**config.mk**
```make
export PLATFORM = ihp-sg13g2
export DESIGN_NAME = vga_avn_arbiter
export DESIGN_NICKNAME = d
export VERILOG_FILES = /design/src/rtl/vga_avn_pkg.sv /design/src/rtl/vga_fifo.sv /design/src/rtl/vga_avn_arbiter.sv
export SDC_FILE = /design/constraint.sdc
export NUM_CORES = 1
export LEC_CHECK = 0
export BUFFER_PORTS_ARGS = -buffer_cell sg13g2_buf_1
export CORE_ASPECT_RATIO = 0.9
export CORE_MARGIN = 20
export CORE_UTILIZATION = 41
export DETAILED_ROUTE_END_ITERATION = 8
export GPL_TIMING_DRIVEN = 1
export PLACE_DENSITY_LB_ADDON = 0.2
export SLEW_MARGIN = 0
export SYNTH_ARGS = -nofsm -noshare
export SYNTH_HDL_FRONTEND = slang
export SYNTH_SLANG_ARGS = --single-unit
```
**constraint.sdc**
```tcl
create_clock -name clk -period 2.8 [get_ports clk]
set_clock_uncertainty 0.15 [all_clocks]
set_input_delay 0 -clock clk [delete_from_list [all_inputs] [get_ports clk]]
set_output_delay 0 -clock clk [all_outputs]
set_load 0.005 [all_outputs]
```
**src/rtl/vga_avn_pkg.sv**
```systemverilog
// Shared constants for the VGA Avalon-MM arbiter and the tops that instantiate it.
package vga_avn_pkg;
    localparam int ARB_FIXED = 0;
    localparam int ARB_RR    = 1;
endpackage

```
**src/rtl/vga_fifo.sv**
```systemverilog
// Small synchronous FIFO. Here it holds the port tags of reads that have been issued
// and not yet answered.
module vga_fifo #(
    parameter int WIDTH = 1,
    parameter int DEPTH = 4
) (
    input  logic             clk,
    input  logic             rst,
    input  logic             i_push,
    input  logic [WIDTH-1:0] i_data,
    input  logic             i_pop,
    output logic [WIDTH-1:0] o_data,
    output logic             o_full,
    output logic             o_empty
);
    localparam int AW = (DEPTH > 1) ? $clog2(DEPTH) : 1;
    localparam int CW = $clog2(DEPTH + 1);

    logic [WIDTH-1:0] r_mem [DEPTH];
    logic [AW-1:0]    r_wr_ptr;
    logic [AW-1:0]    r_rd_ptr;
    logic [CW-1:0]    r_count;
    logic             w_push;
    logic             w_pop;

    function automatic logic [AW-1:0] ptr_next(input logic [AW-1:0] p);
        return (p == AW'(DEPTH - 1)) ? '0 : p + 1'b1;
    endfunction

    assign o_full  = (r_count == CW'(DEPTH));
    assign o_empty = (r_count == '0);
    assign o_data  = r_mem[r_rd_ptr];
    assign w_push  = i_push & ~o_full;
    assign w_pop   = i_pop & ~o_empty;

    // NOTE: sequential state uses non-blocking assignments only, so every register
    // samples the pre-edge values and simulation matches the synthesized flops.
    always_ff @(posedge clk or posedge rst) begin
        if (rst) begin
            r_wr_ptr <= '0;
            r_rd_ptr <= '0;
            r_count  <= '0;
        end else begin
            if (w_push) r_wr_ptr <= ptr_next(r_wr_ptr);
            if (w_pop)  r_rd_ptr <= ptr_next(r_rd_ptr);
            case ({w_push, w_pop})
                2'b10:   r_count <= r_count + 1'b1;
                2'b01:   r_count <= r_count - 1'b1;
                default: r_count <= r_count;
            endcase
        end
    end

    // NOTE: the storage array is deliberately not reset; pointers and count decide which
    // entries are valid, and leaving it unreset lets it map onto plain RAM/LUT storage.
    always_ff @(posedge clk) begin
        if (w_push) r_mem[r_wr_ptr] <= i_data;
    end
endmodule

```
**src/rtl/vga_avn_arbiter.sv**
```systemverilog
// N-port Avalon-MM arbiter in front of one memory port: fixed-priority or round-robin
// grant, grant lock across waitrequest, and tag-FIFO routing of read responses.
module vga_avn_arbiter
    import vga_avn_pkg::*;
#(
    parameter int AVN_AW       = 18,
    parameter int AVN_DW       = 16,
    parameter int NPORT        = 2,
    parameter int PENDING_READ = 4,
    parameter int ARB_MODE     = ARB_FIXED
) (
    input  logic                        clk,
    input  logic                        rst,
    input  logic [NPORT-1:0]            port_avn_read,
    input  logic [NPORT-1:0]            port_avn_write,
    input  logic [NPORT*AVN_AW-1:0]     port_avn_address,
    input  logic [NPORT*AVN_DW-1:0]     port_avn_writedata,
    input  logic [NPORT*(AVN_DW/8)-1:0] port_avn_byteenable,
    output logic [NPORT-1:0]            port_avn_waitrequest,
    output logic [NPORT-1:0]            port_avn_readdatavalid,
    output logic [AVN_DW-1:0]           port_avn_readdata,
    output logic                        out_avn_read,
    output logic                        out_avn_write,
    output logic [AVN_AW-1:0]           out_avn_address,
    output logic [AVN_DW-1:0]           out_avn_writedata,
    output logic [AVN_DW/8-1:0]         out_avn_byteenable,
    input  logic [AVN_DW-1:0]           out_avn_readdata,
    input  logic                        out_avn_readdatavalid,
    input  logic                        out_avn_waitrequest,
    output logic                        err_orphan_rsp
);
    localparam int PW = $clog2(NPORT);
    localparam int BW = AVN_DW / 8;

    logic             w_fifo_full;
    logic             w_fifo_empty;
    logic [PW-1:0]    w_fifo_head;
    logic [NPORT-1:0] w_eligible;
    logic [PW-1:0]    w_winner;
    logic [PW-1:0]    w_idx;
    logic             w_found;
    logic [PW-1:0]    w_grant;
    logic             w_active;
    logic             w_req;
    logic             w_accept;
    logic             r_grant_lock;
    logic [PW-1:0]    r_grant_id;
    logic [PW-1:0]    r_rr_ptr;
    logic             r_err_orphan;

    function automatic logic [PW-1:0] port_next(input logic [PW-1:0] p);
        return (p == PW'(NPORT - 1)) ? '0 : p + 1'b1;
    endfunction

    assign w_eligible = port_avn_write | (port_avn_read & {NPORT{~w_fifo_full}});

    // NOTE: every variable gets a default at the top of the block so no path leaves
    // one unassigned, which would otherwise infer a latch.
    always_comb begin
        w_winner = '0;
        w_found  = 1'b0;
        w_idx    = r_rr_ptr;
        if (ARB_MODE == ARB_RR) begin
            for (int k = 0; k < NPORT; k++) begin
                if (!w_found && w_eligible[w_idx]) begin
                    w_winner = w_idx;
                    w_found  = 1'b1;
                end
                w_idx = port_next(w_idx);
            end
        end else begin
            for (int i = 0; i < NPORT; i++) begin
                if (w_eligible[i]) w_winner = PW'(i);
            end
        end
    end

    // A stalled grant stays with its port until the memory accepts it.
    assign w_grant  = r_grant_lock ? r_grant_id : w_winner;
    assign w_active = r_grant_lock | (|w_eligible);

    assign out_avn_read       = w_active & port_avn_read[w_grant];
    assign out_avn_write      = w_active & port_avn_write[w_grant];
    assign out_avn_address    = port_avn_address[w_grant*AVN_AW +: AVN_AW];
    assign out_avn_writedata  = port_avn_writedata[w_grant*AVN_DW +: AVN_DW];
    assign out_avn_byteenable = port_avn_byteenable[w_grant*BW +: BW];

    assign w_req    = out_avn_read | out_avn_write;
    assign w_accept = w_req & ~out_avn_waitrequest;

    always_comb begin
        port_avn_waitrequest   = '1;
        port_avn_readdatavalid = '0;
        for (int i = 0; i < NPORT; i++) begin
            port_avn_waitrequest[i]   = ~(w_active & (w_grant == PW'(i))) | out_avn_waitrequest
                                        | (port_avn_read[i] & w_fifo_full);
            port_avn_readdatavalid[i] = out_avn_readdatavalid & ~w_fifo_empty
                                        & (w_fifo_head == PW'(i));
        end
    end

    assign port_avn_readdata = out_avn_readdata;
    assign err_orphan_rsp    = r_err_orphan;

    always_ff @(posedge clk or posedge rst) begin
        if (rst) begin
            r_grant_lock <= 1'b0;
            r_grant_id   <= '0;
            r_rr_ptr     <= '0;
            r_err_orphan <= 1'b0;
        end else begin
            r_grant_lock <= w_req & out_avn_waitrequest;
            if (w_req & out_avn_waitrequest) r_grant_id <= w_grant;
            if (w_accept && (ARB_MODE == ARB_RR)) r_rr_ptr <= port_next(w_grant);
            if (out_avn_readdatavalid & w_fifo_empty) r_err_orphan <= 1'b1;
        end
    end

    vga_fifo #(
        .WIDTH (PW),
        .DEPTH (PENDING_READ)
    ) u_tag_fifo (
        .clk     (clk),
        .rst     (rst),
        .i_push  (w_accept & out_avn_read),
        .i_data  (w_grant),
        .i_pop   (out_avn_readdatavalid),
        .o_data  (w_fifo_head),
        .o_full  (w_fifo_full),
        .o_empty (w_fifo_empty)
    );
endmodule

```
==> results of run 1 <==
where the power goes:
part           switching (mW)  internal, mW  total (mW)
logic                   0.144         0.219       0.363
clock network          0.0379        0.0395      0.0775
registers              0.0475         0.374       0.421
total                   0.230         0.633       0.862
per-stage QoR:
| step | cells | setup WS [ns] |
|---|---|---|
| final | 280 | 0.926 |
| after global routing | 280 | 0.799 |
| after CTS | 280 | 0.932 |
| after floorplan | 149 | 1.54 |
| after global placement | 256 | 1.18 |
| after detailed placement | 256 | 1.14 |
path summary, 6_finish.rpt:
kind	slack (ns)	end	from
worst max-delay path	0.93	out_avn_address[6]	r_grant_id$_DFFE_PP0P_
worst min-delay path	0.05	out_avn_writedata[10]	port_avn_writedata[26]
worst max register to register	1.24	u_tag_fifo.r_mem[2]$_DFFE_PP_	r_grant_lock$_DFF_PP0_
worst min register to register	0.13	err_orphan_rsp$_DFFE_PP0P_	err_orphan_rsp$_DFFE_PP0P_
max in group asynchronous	1.91	u_tag_fifo.r_count[2]$_DFFE_PP0P_	rst
min in group asynchronous	0.28	u_tag_fifo.r_wr_ptr[1]$_DFFE_PP0P_	rst
registers in the layout (all words and copies together) (netlist names):
register,cells
r_grant_id,1
u_tag_fifo.r_wr_ptr,2
u_tag_fifo.r_mem,4
u_tag_fifo.r_count,3
u_tag_fifo.r_rd_ptr,2
err_orphan_rsp,1
r_grant_lock,1
per-layer routing:
metal | up-vias | wire [um] | track usage
Metal1 | 769 | - | -
Metal2 | 631 | 4210 | 0.207
Metal3 | 32 | 3700 | 0.138
Metal4 | 2 | 115 | 0
Metal5 | - | 10 | 0
kinds of logic after synthesis:
logic type	Yosys count	synth area share
AO/OA/AOI/OAI	17	0.0765
other	1	0.00316
XOR/XNOR	5	0.0316
AND/OR/NAND/NOR	35	0.137
multiplexers	44	0.356
flip-flops	14	0.298
buffers and inverters	30	0.0979
critical path: cells and delay by family (launching register included):
kind / cells / cell delay, ns
buf+inv: 4 / 0.75
simple gates: 2 / 0.24
flops: 1 / 0.21
mux: 1 / 0.21
compound gates: 1 / 0.13
cells in the final DEF (no fill, tap or decap), types with 3 or more instances in the layout:
cell             n
tiehi            4
buf_4            3
nor2b_1          3
a21oi_1          7
mux2_1          43
nand3b_1         3
dlygate4sd3_1   21
inv_1            8
buf_1          129
nand2_1          7
o21ai_1          4
xnor2_1          4
nand3_1          5
nor2_1           7
dfrbpq_1        14
timing repair:
item	in CTS	in global routing
hold buffers	21	0
endpoints found under the hold margin	25	0
resized for setup	0	0
area by class of cell:
class	instances	area, um2	share of cell area
clock buffer	3	43.5	0.0126
multi-input combinational	101	1380	0.399
timing repair buffer	150	1280	0.369
tie	4	29.0	0.00839
sequential	14	686	0.198
inverter	8	43.5	0.0126
==> results.py, run 1 <==
metrics = {
    "global_route": {
        "grt_pass1_vias": 1532,
        "grtUsageTotal": 0.0840,
        "antenna_found_initial": 0,
        "grt_max_degree": 9,
        "grt_pass1_wl_mm": 11.9,
        "grt_overflow": 0,
    },
    "final_layout": {
        "synthToLayoutAreaGrowth_pct": 50.6,
        "fin_area_um2": 3460,
        "num_antenna_cells": 0,
        "post-route-util": 0.646,
        "nets": 378,
        "fill_cells": 286,
        "drive_gt1_frac": 0.0143,
    },
    "flow_run": {
        "cap_violations": 0,
    },
    "sta": {
        "tns_ns": 0,
        "hold_ws_ns": 0.0527,
        "max_freq_mhz": 534,
        "drv_fanout": 0,
        "slew_headroom": 0.809,
        "slew_violations": 0,
        "final-hold-violation-count": 0,
        "rsz0062_at_grt": "false",
        "fin_crit_sh": 0.669,
        "tightest_slew_ns": 0.479,
        "fin_crit_ns": 1.87,
        "setup_viol": 0,
    },
    "yosys": {
        "synth.distinct_cells": 27,
        "synth_area_um2": 2300,
        "synth_top_area_share": 0.339,
        "synthTopCellsByArea": "mux2_1 34%, dfrbpq_1 30%, buf_1 5.1%, a21oi_1 2.8%, xnor2_1 2.5%",
        "synth_top_flop_cell": "dfrbpq_1",
        "ys_seq_area_frac": 0.298,
        "yosysMostFrequentCell": "mux2_1",
        "yosys_warnings": 1,
        "ys_ff_latch": 14,
        "yosys.area.top_type": "mux2_1",
        "avgSynthCellArea_um2": 15.7,
        "synthCells": 146,
        "yosys-top-cells-count": "43 x mux2_1, 16 x buf_1, 14 x dfrbpq_1, 8 x inv_1",
    },
    "place": {
        "placed_area_um2": 3080,
        "dp_hpwl_mm": 6.22,
        "finalWeightedCongestion": 0.661,
        "portBuffers": 122,
    },
    "floorplanning": {
        "taps": 0,
        "start_util": 0.429,
        "num_io_pins": 155,
        "core_um2": 5360,
        "fp-row-count": 18,
        "die_y_um": 111,
        "chipWidth_um": 119,
        "die_area_um2": 13200,
    },
    "power": {
        "vdd_drop_max_v": 0.00158,
        "p_leak_nw": 142,
        "power_density_nw_per_um2": 249,
        "finalPower_mw": 0.862,
    },
    "setup_path": {
        "cp.required_ns": 2.65,
        "worst_setup_path_end_kind": "output pin",
        "reg2reg_depth": 5,
        "cp_data_arrival_time_ns": 1.72,
        "start_kind": "register",
        "crit_chain": "nand2b_1 -> and2_1 -> a21o_1 -> buf_1 -> buf_1 -> buf_1 -> mux2_1 -> buf_1",
        "critPathMaxStageDelay_ns": 0.25,
        "slowest_stage": "buf_1",
        "critPathMostFrequentCell": "buf_1",
        "worstSetupPathType": "reg -> out",
        "cp_max_fo": 8,
    },
    "status": {
        "outcome": "completed",
    },
    "cts": {
        "clk_latency_ns": 0.17,
        "cts_tree": "built",
        "cts_buffers": 3,
        "cts_htree_levels": 1,
        "root_buffer": "buf_4",
        "cts_buffer_depth": 2,
        "path_clk_slew_ns": 0.05,
        "clkSinkCount": 14,
        "postCtsSetupBuffers": 0,
    },
    "min_path": {
        "whs_path_depth": 3,
        "holdCritPathClass": "in -> out",
    },
    "drt": {
        "ant_nets": 0,
        "via_count": 1434,
        "routedWlPerCell_um": 28.7,
        "drt_iter0_markers": 46,
        "first_pass_iters": 4,
        "drc": 0,
        "wirelength_mm": 8.04,
        "drt-vias-per-instance": 5.12,
    },
}
No activity file was read; power rests on OpenSTA's default activity.
==> inputs of run 2 (changes only) <==
- CORE_UTILIZATION: 41 -> 38
- clock period: 2.8 -> 1.8 ns (I/O delays scaled with it)
==> run 2 against run 1 <==
Critical path depth down 1. Worst hold slack worse by 0.031 ns. Highest routed layer is now Metal4. Sequential power up 57%. Register-to-register slack worse by 0.91 ns. First-iteration DRC count up 22%. Via count down 2.3%. Global-route usage down 0.55 points. Power up 57%. Worst setup slack worse by 0.67 ns. Critical path type unchanged.
==> results.py, run 2 (synthesized netlist as in run 1, its figures left out) <==
metrics = {
    "global_route": {
        "grt_pass1_wl_mm": 11.5,
        "grtUsageTotal": 0.0785,
        "grt_overflow": 0,
        "grt_max_degree": 9,
        "grt_pass1_vias": 1552,
        "antenna_found_initial": 0,
    },
    "floorplanning": {
        "fp-row-count": 18,
        "chipWidth_um": 122,
        "num_io_pins": 155,
        "start_util": 0.414,
        "core_um2": 5550,
        "die_area_um2": 13900,
        "taps": 0,
        "die_y_um": 114,
    },
    "sta": {
        "tns_ns": 0,
        "slew_headroom": 0.902,
        "rsz0062_at_grt": "false",
        "max_freq_mhz": 649,
        "fin_crit_sh": 0.856,
        "tightest_slew_ns": 0.245,
        "slew_violations": 0,
        "fin_crit_ns": 1.54,
        "final-hold-violation-count": 0,
        "setup_viol": 0,
        "drv_fanout": 0,
    },
    "cts": {
        "root_buffer": "buf_4",
        "cts_buffers": 3,
        "path_clk_slew_ns": 0.05,
        "clkSinkCount": 14,
        "cts_htree_levels": 1,
        "clk_latency_ns": 0.17,
        "cts_tree": "built",
        "cts_buffer_depth": 2,
    },
    "min_path": {
        "holdCritPathClass": "in -> reg",
        "min-delay-start": "out_avn_waitrequest",
    },
    "power": {
        "finalPower_mw": 1.35,
        "vdd_drop_max_v": 0.00194,
        "power_density_nw_per_um2": 390,
        "p_leak_nw": 153,
    },
    "final_layout": {
        "nets": 380,
        "top_regs": "u_tag_fifo.r_mem (4), u_tag_fifo.r_count (3)",
        "num_antenna_cells": 0,
        "largest_register_ffs": 4,
        "layout_common_cells": "132 x buf_1, 43 x mux2_1, 20 x dlygate4sd3_1",
        "final_common_cell": "buf_1",
        "fin_cells": 282,
        "fin_area_um2": 3470,
        "largest-register": "u_tag_fifo.r_mem",
        "synthToLayoutAreaGrowth_pct": 50.8,
        "drive_gt1_frac": 0.0142,
    },
    "setup_path": {
        "cp_data_arrival_time_ns": 1.39,
        "worstSetupPathType": "reg -> out",
        "start_kind": "register",
        "worst_setup_path_end_kind": "output pin",
        "r2r-start": "u_tag_fifo.r_count[1]$_DFFE_PP0P_",
        "cp-startpoint": "u_tag_fifo.r_count[1]$_DFFE_PP0P_",
        "cp.required_ns": 1.65,
        "cp_max_fo": 8,
    },
    "drt": {
        "via_count": 1401,
        "drt_iter0_markers": 56,
        "drt-vias-per-instance": 4.97,
        "drc": 0,
        "ant_nets": 0,
        "wirelength_mm": 8.13,
        "routedWlPerCell_um": 28.8,
        "first_pass_iters": 4,
    },
    "status": {
        "outcome": "completed",
    },
    "place": {
        "finalWeightedCongestion": 0.643,
        "numPlacedInstances": 259,
        "placed_area_um2": 3100,
        "portBuffers": 122,
        "dp_hpwl_mm": 6.46,
    },
    "flow_run": {
        "cap_violations": 0,
    },
}
## run 2: cell types whose count changed in the layout (fill, tap and decap cells not counted), sizes merged
cell         before  now
dlygate4sd3      21   20
buf             132  135
## run 2: worst paths after layout
| kind | slack, ns | cells past startpoint | to |
|---|---|---|---|
| max | 0.26 | 7 | out_avn_writedata[14] |
| min | 0.02 | 4 | u_tag_fifo.r_count[1]$_DFFE_PP0P_ |
| max reg2reg | 0.33 | 6 | r_grant_lock$_DFF_PP0_ |
| min reg2reg | 0.14 | 1 | err_orphan_rsp$_DFFE_PP0P_ |
| max in group asynchronous | 0.91 | 4 | u_tag_fifo.r_count[2]$_DFFE_PP0P_ |
| min in group asynchronous | 0.28 | 3 | u_tag_fifo.r_wr_ptr[0]$_DFFE_PP0P_ |
## run 2: layout make-up
class | count | area, um2
Tie cell | 4 | 29.0
Multi-Input combinational cell | 101 | 1380
Inverter | 8 | 43.5
Fill cell | 300 | 2080
Timing Repair Buffer | 152 | 1280
Clock buffer | 3 | 43.5
Sequential cell | 14 | 686
## run 2: power by group
| part | total [mW] | internal [mW] | switching [mW] |
|---|---|---|---|
| clock | 0.121 | 0.0615 | 0.0597 |
| combinational | 0.571 | 0.343 | 0.228 |
| sequential | 0.659 | 0.582 | 0.0777 |
| total | 1.35 | 0.986 | 0.365 |
## run 2: critical path, cell delays in order (launching register included)
cell and delay, ns:
dfrbpq_1 0.22, nor2_1 0.15, nand2_1 0.12, a21o_1 0.21
buf_1 0.13, buf_1 0.14, mux2_1 0.16, buf_1 0.08
## run 2: what timing repair did
item | in CTS | in global routing
hold endpoints to repair | 23 | 0
gates resized for setup | 0 | 0
setup buffers | 0 | 0
hold buffers | 20 | 0
## run 2: through the flow
stage / utilization / setup slack [ns] / hold slack, ns
6_report: 0.625 / 0.260 / 0.0222
5_1_grt: 0.625 / 0.125 / 0.0406
4_1_cts: 0.625 / 0.251 / 0.0178
3_5_place_dp: 0.558 / 0.405 / -0.150
3_3_place_gp: 0.558 / 0.428 / -0.150
2_1_floorplan: - / 0.541 / -0.0965
## run 2: layer usage
| layer | global-route usage | vias up | routed length [um] | part of all wire |
|---|---|---|---|---|
| Metal5 | 0 | - | 0 | 0 |
| Metal2 | 0.187 | 610 | 4210 | 0.52 |
| Metal4 | 0.00416 | 0 | 133 | 0.016 |
| Metal3 | 0.130 | 16 | 3780 | 0.47 |
| Metal1 | - | 775 | - | - |
==> inputs of run 3 (changes only) <==
- CORE_UTILIZATION: 38 -> 37
- SETUP_SLACK_MARGIN: unset -> 0.5
==> run 3 against run 2 <==
Count of clock-buffer cells in the layout stayed put. Largest power group unchanged. Sequential power up 2%. Utilization is 0.49 points lower. Clock power grew 3%. First-iteration DRC count is 3.6% higher. Largest cell class is now buffers. Register-to-register slack gained 0.18 ns.
==> results.py, run 3 (synthesized netlist as in run 1, its figures left out) <==
metrics = {
    "status": {
        "outcome": "completed",
    },
    "final_layout": {
        "num_antenna_cells": 0,
        "drive_gt1_frac": 0.106,
        "largest-register": "u_tag_fifo.r_mem",
        "layout_common_cells": "123 x buf_1, 43 x mux2_1, 20 x dlygate4sd3_1",
        "top_regs": "u_tag_fifo.r_mem (4), u_tag_fifo.r_count (3)",
        "largest_register_ffs": 4,
        "final_common_cell": "buf_1",
        "synthToLayoutAreaGrowth_pct": 59.8,
        "nets": 390,
    },
    "sta": {
        "final-hold-violation-count": 0,
        "tns_ns": 0,
        "setup_viol": 0,
        "slew_headroom": 0.908,
        "tightest_slew_ns": 0.231,
        "max_freq_mhz": 766,
        "drv_fanout": 0,
        "finalWorstSetupSlack_ns": 0.494,
        "rsz0062_at_grt": "true",
        "fin_crit_sh": 0.725,
        "fin_crit_ns": 1.31,
        "slew_violations": 0,
    },
    "drt": {
        "drc": 0,
        "wirelength_mm": 8.11,
        "routedWlPerCell_um": 27.8,
        "drt-vias-per-instance": 4.91,
        "drt_iter0_markers": 58,
        "ant_nets": 0,
        "first_pass_iters": 4,
        "via_count": 1435,
    },
    "setup_path": {
        "start_kind": "register",
        "worst_setup_path_end_kind": "output pin",
        "rrSetupSlack_ns": 0.51,
        "slowest_stage": "dfrbpq_2",
        "rr_endpoint": "u_tag_fifo.r_mem[1]$_DFFE_PP_",
        "cp.required_ns": 1.65,
        "r2r-start": "r_grant_lock$_DFF_PP0_",
        "reg2reg_depth": 6,
        "worstSetupPathType": "reg -> out",
        "critPathMaxStageDelay_ns": 0.21,
        "critPathMostFrequentCell": "mux2_1",
        "cp_max_fo": 6,
        "cp_data_arrival_time_ns": 1.16,
        "crit_chain": "mux2_1 -> a21o_2 -> buf_8 -> buf_16 -> mux2_1 -> buf_2",
    },
    "place": {
        "dp_slack_ns": 0.297,
        "portBuffers": 122,
        "dp_hpwl_mm": 6.32,
        "finalWeightedCongestion": 0.627,
    },
    "global_route": {
        "grt_overflow": 0,
        "grt_pass1_wl_mm": 11.3,
        "grtUsageTotal": 0.0740,
        "grt_pass1_vias": 1550,
        "antenna_found_initial": 0,
        "grt_max_degree": 9,
    },
    "min_path": {
        "whs_path_depth": 3,
        "min-delay-start": "port_avn_address[35]",
        "worstHoldEndpoint": "out_avn_address[17]",
        "holdCritPathClass": "in -> out",
    },
    "cts": {
        "cts_tree": "built",
        "root_buffer": "buf_4",
        "clkSinkCount": 14,
        "cts_buffer_depth": 2,
        "cts_htree_levels": 1,
        "clk_latency_ns": 0.17,
        "path_clk_slew_ns": 0.05,
        "cts_buffers": 3,
    },
    "floorplanning": {
        "die_area_um2": 14100,
        "core_um2": 5930,
        "die_y_um": 115,
        "taps": 0,
        "start_util": 0.388,
        "chipWidth_um": 123,
        "num_io_pins": 155,
        "fp-row-count": 19,
    },
    "power": {
        "vdd_drop_max_v": 0.00302,
        "power_density_nw_per_um2": 389,
        "p_leak_nw": 169,
    },
    "flow_run": {
        "cap_violations": 0,
    },
}
run 3: cell count changes in the layout (fill, tap and decap cells not counted), sizes merged:
| cell | before | now |
|---|---|---|
| buf | 135 | 145 |
run 3: layout make-up:
type,instances,area (um2)
tie cells,4,29.0
clock buffers,3,43.5
flip-flops and latches,14,693
fillers,318,2260
repair buffers,162,1470
inverters,8,43.5
multi-input cells,101,1390
run 3: timing repair:
action,CTS,global route
endpoints found under the hold margin,23,0
pin swaps,3,2
gates cloned,0,0
hold buffers,20,0
setup endpoints to repair,45,45
gates resized for setup,21,11
setup buffers,9,2
run 3: critical path: cells and delay by family, from the launching register on:
kind / cells / cell delay, ns
AOI/OAI and AO/OA: 1 / 0.19
buffers and inverters: 3 / 0.26
DFF: 1 / 0.21
muxes: 2 / 0.33
run 3: per-stage QoR:
stage          hold WS [ns]  cell area [um2]   util  total power, mW  cells
2_1_floorplan       -0.0965             2320      -             1.03    149
3_3_place_gp         -0.150             3090  0.521             1.20    258
3_5_place_dp         -0.150             3090  0.521             1.20    258
4_1_cts              0.0592             3610  0.608             1.41    290
5_1_grt              0.0646             3670  0.620             1.51    292
6_report             0.0557             3670  0.620             1.43    292
run 3: where the power goes:
group	internal (mW)	switching, mW
logic	0.399	0.235
clock network	0.0616	0.0629
registers	0.588	0.0819
total	1.05	0.380
run 3: how the worst max path moves through the flow:
| stage | startpoint | end | cells after the start |
|---|---|---|---|
| after floorplan | r_grant_lock$_DFF_PP0_ | u_tag_fifo.r_mem[1]$_DFFE_PP_ | 6 |
| after CTS | r_grant_id$_DFFE_PP0P_ | out_avn_address[12] | 7 |
| after global placement | r_grant_lock$_DFF_PP0_ | u_tag_fifo.r_wr_ptr[1]$_DFFE_PP0P_ | 6 |
| final | r_grant_lock$_DFF_PP0_ | out_avn_address[12] | 6 |
| after detailed placement | r_grant_lock$_DFF_PP0_ | u_tag_fifo.r_wr_ptr[1]$_DFFE_PP0P_ | 6 |
| after global routing | r_grant_id$_DFFE_PP0P_ | out_avn_address[12] | 7 |
run 3: metal layers:
layer   share of wire  vias to the layer above  routed length, um  track usage
Metal5              0                        -                  0            0
Metal1              -                      795                  -            -
Metal4          0.014                        0                111     0.000354
Metal2           0.52                      614               4210        0.179
Metal3           0.47                       26               3780        0.125
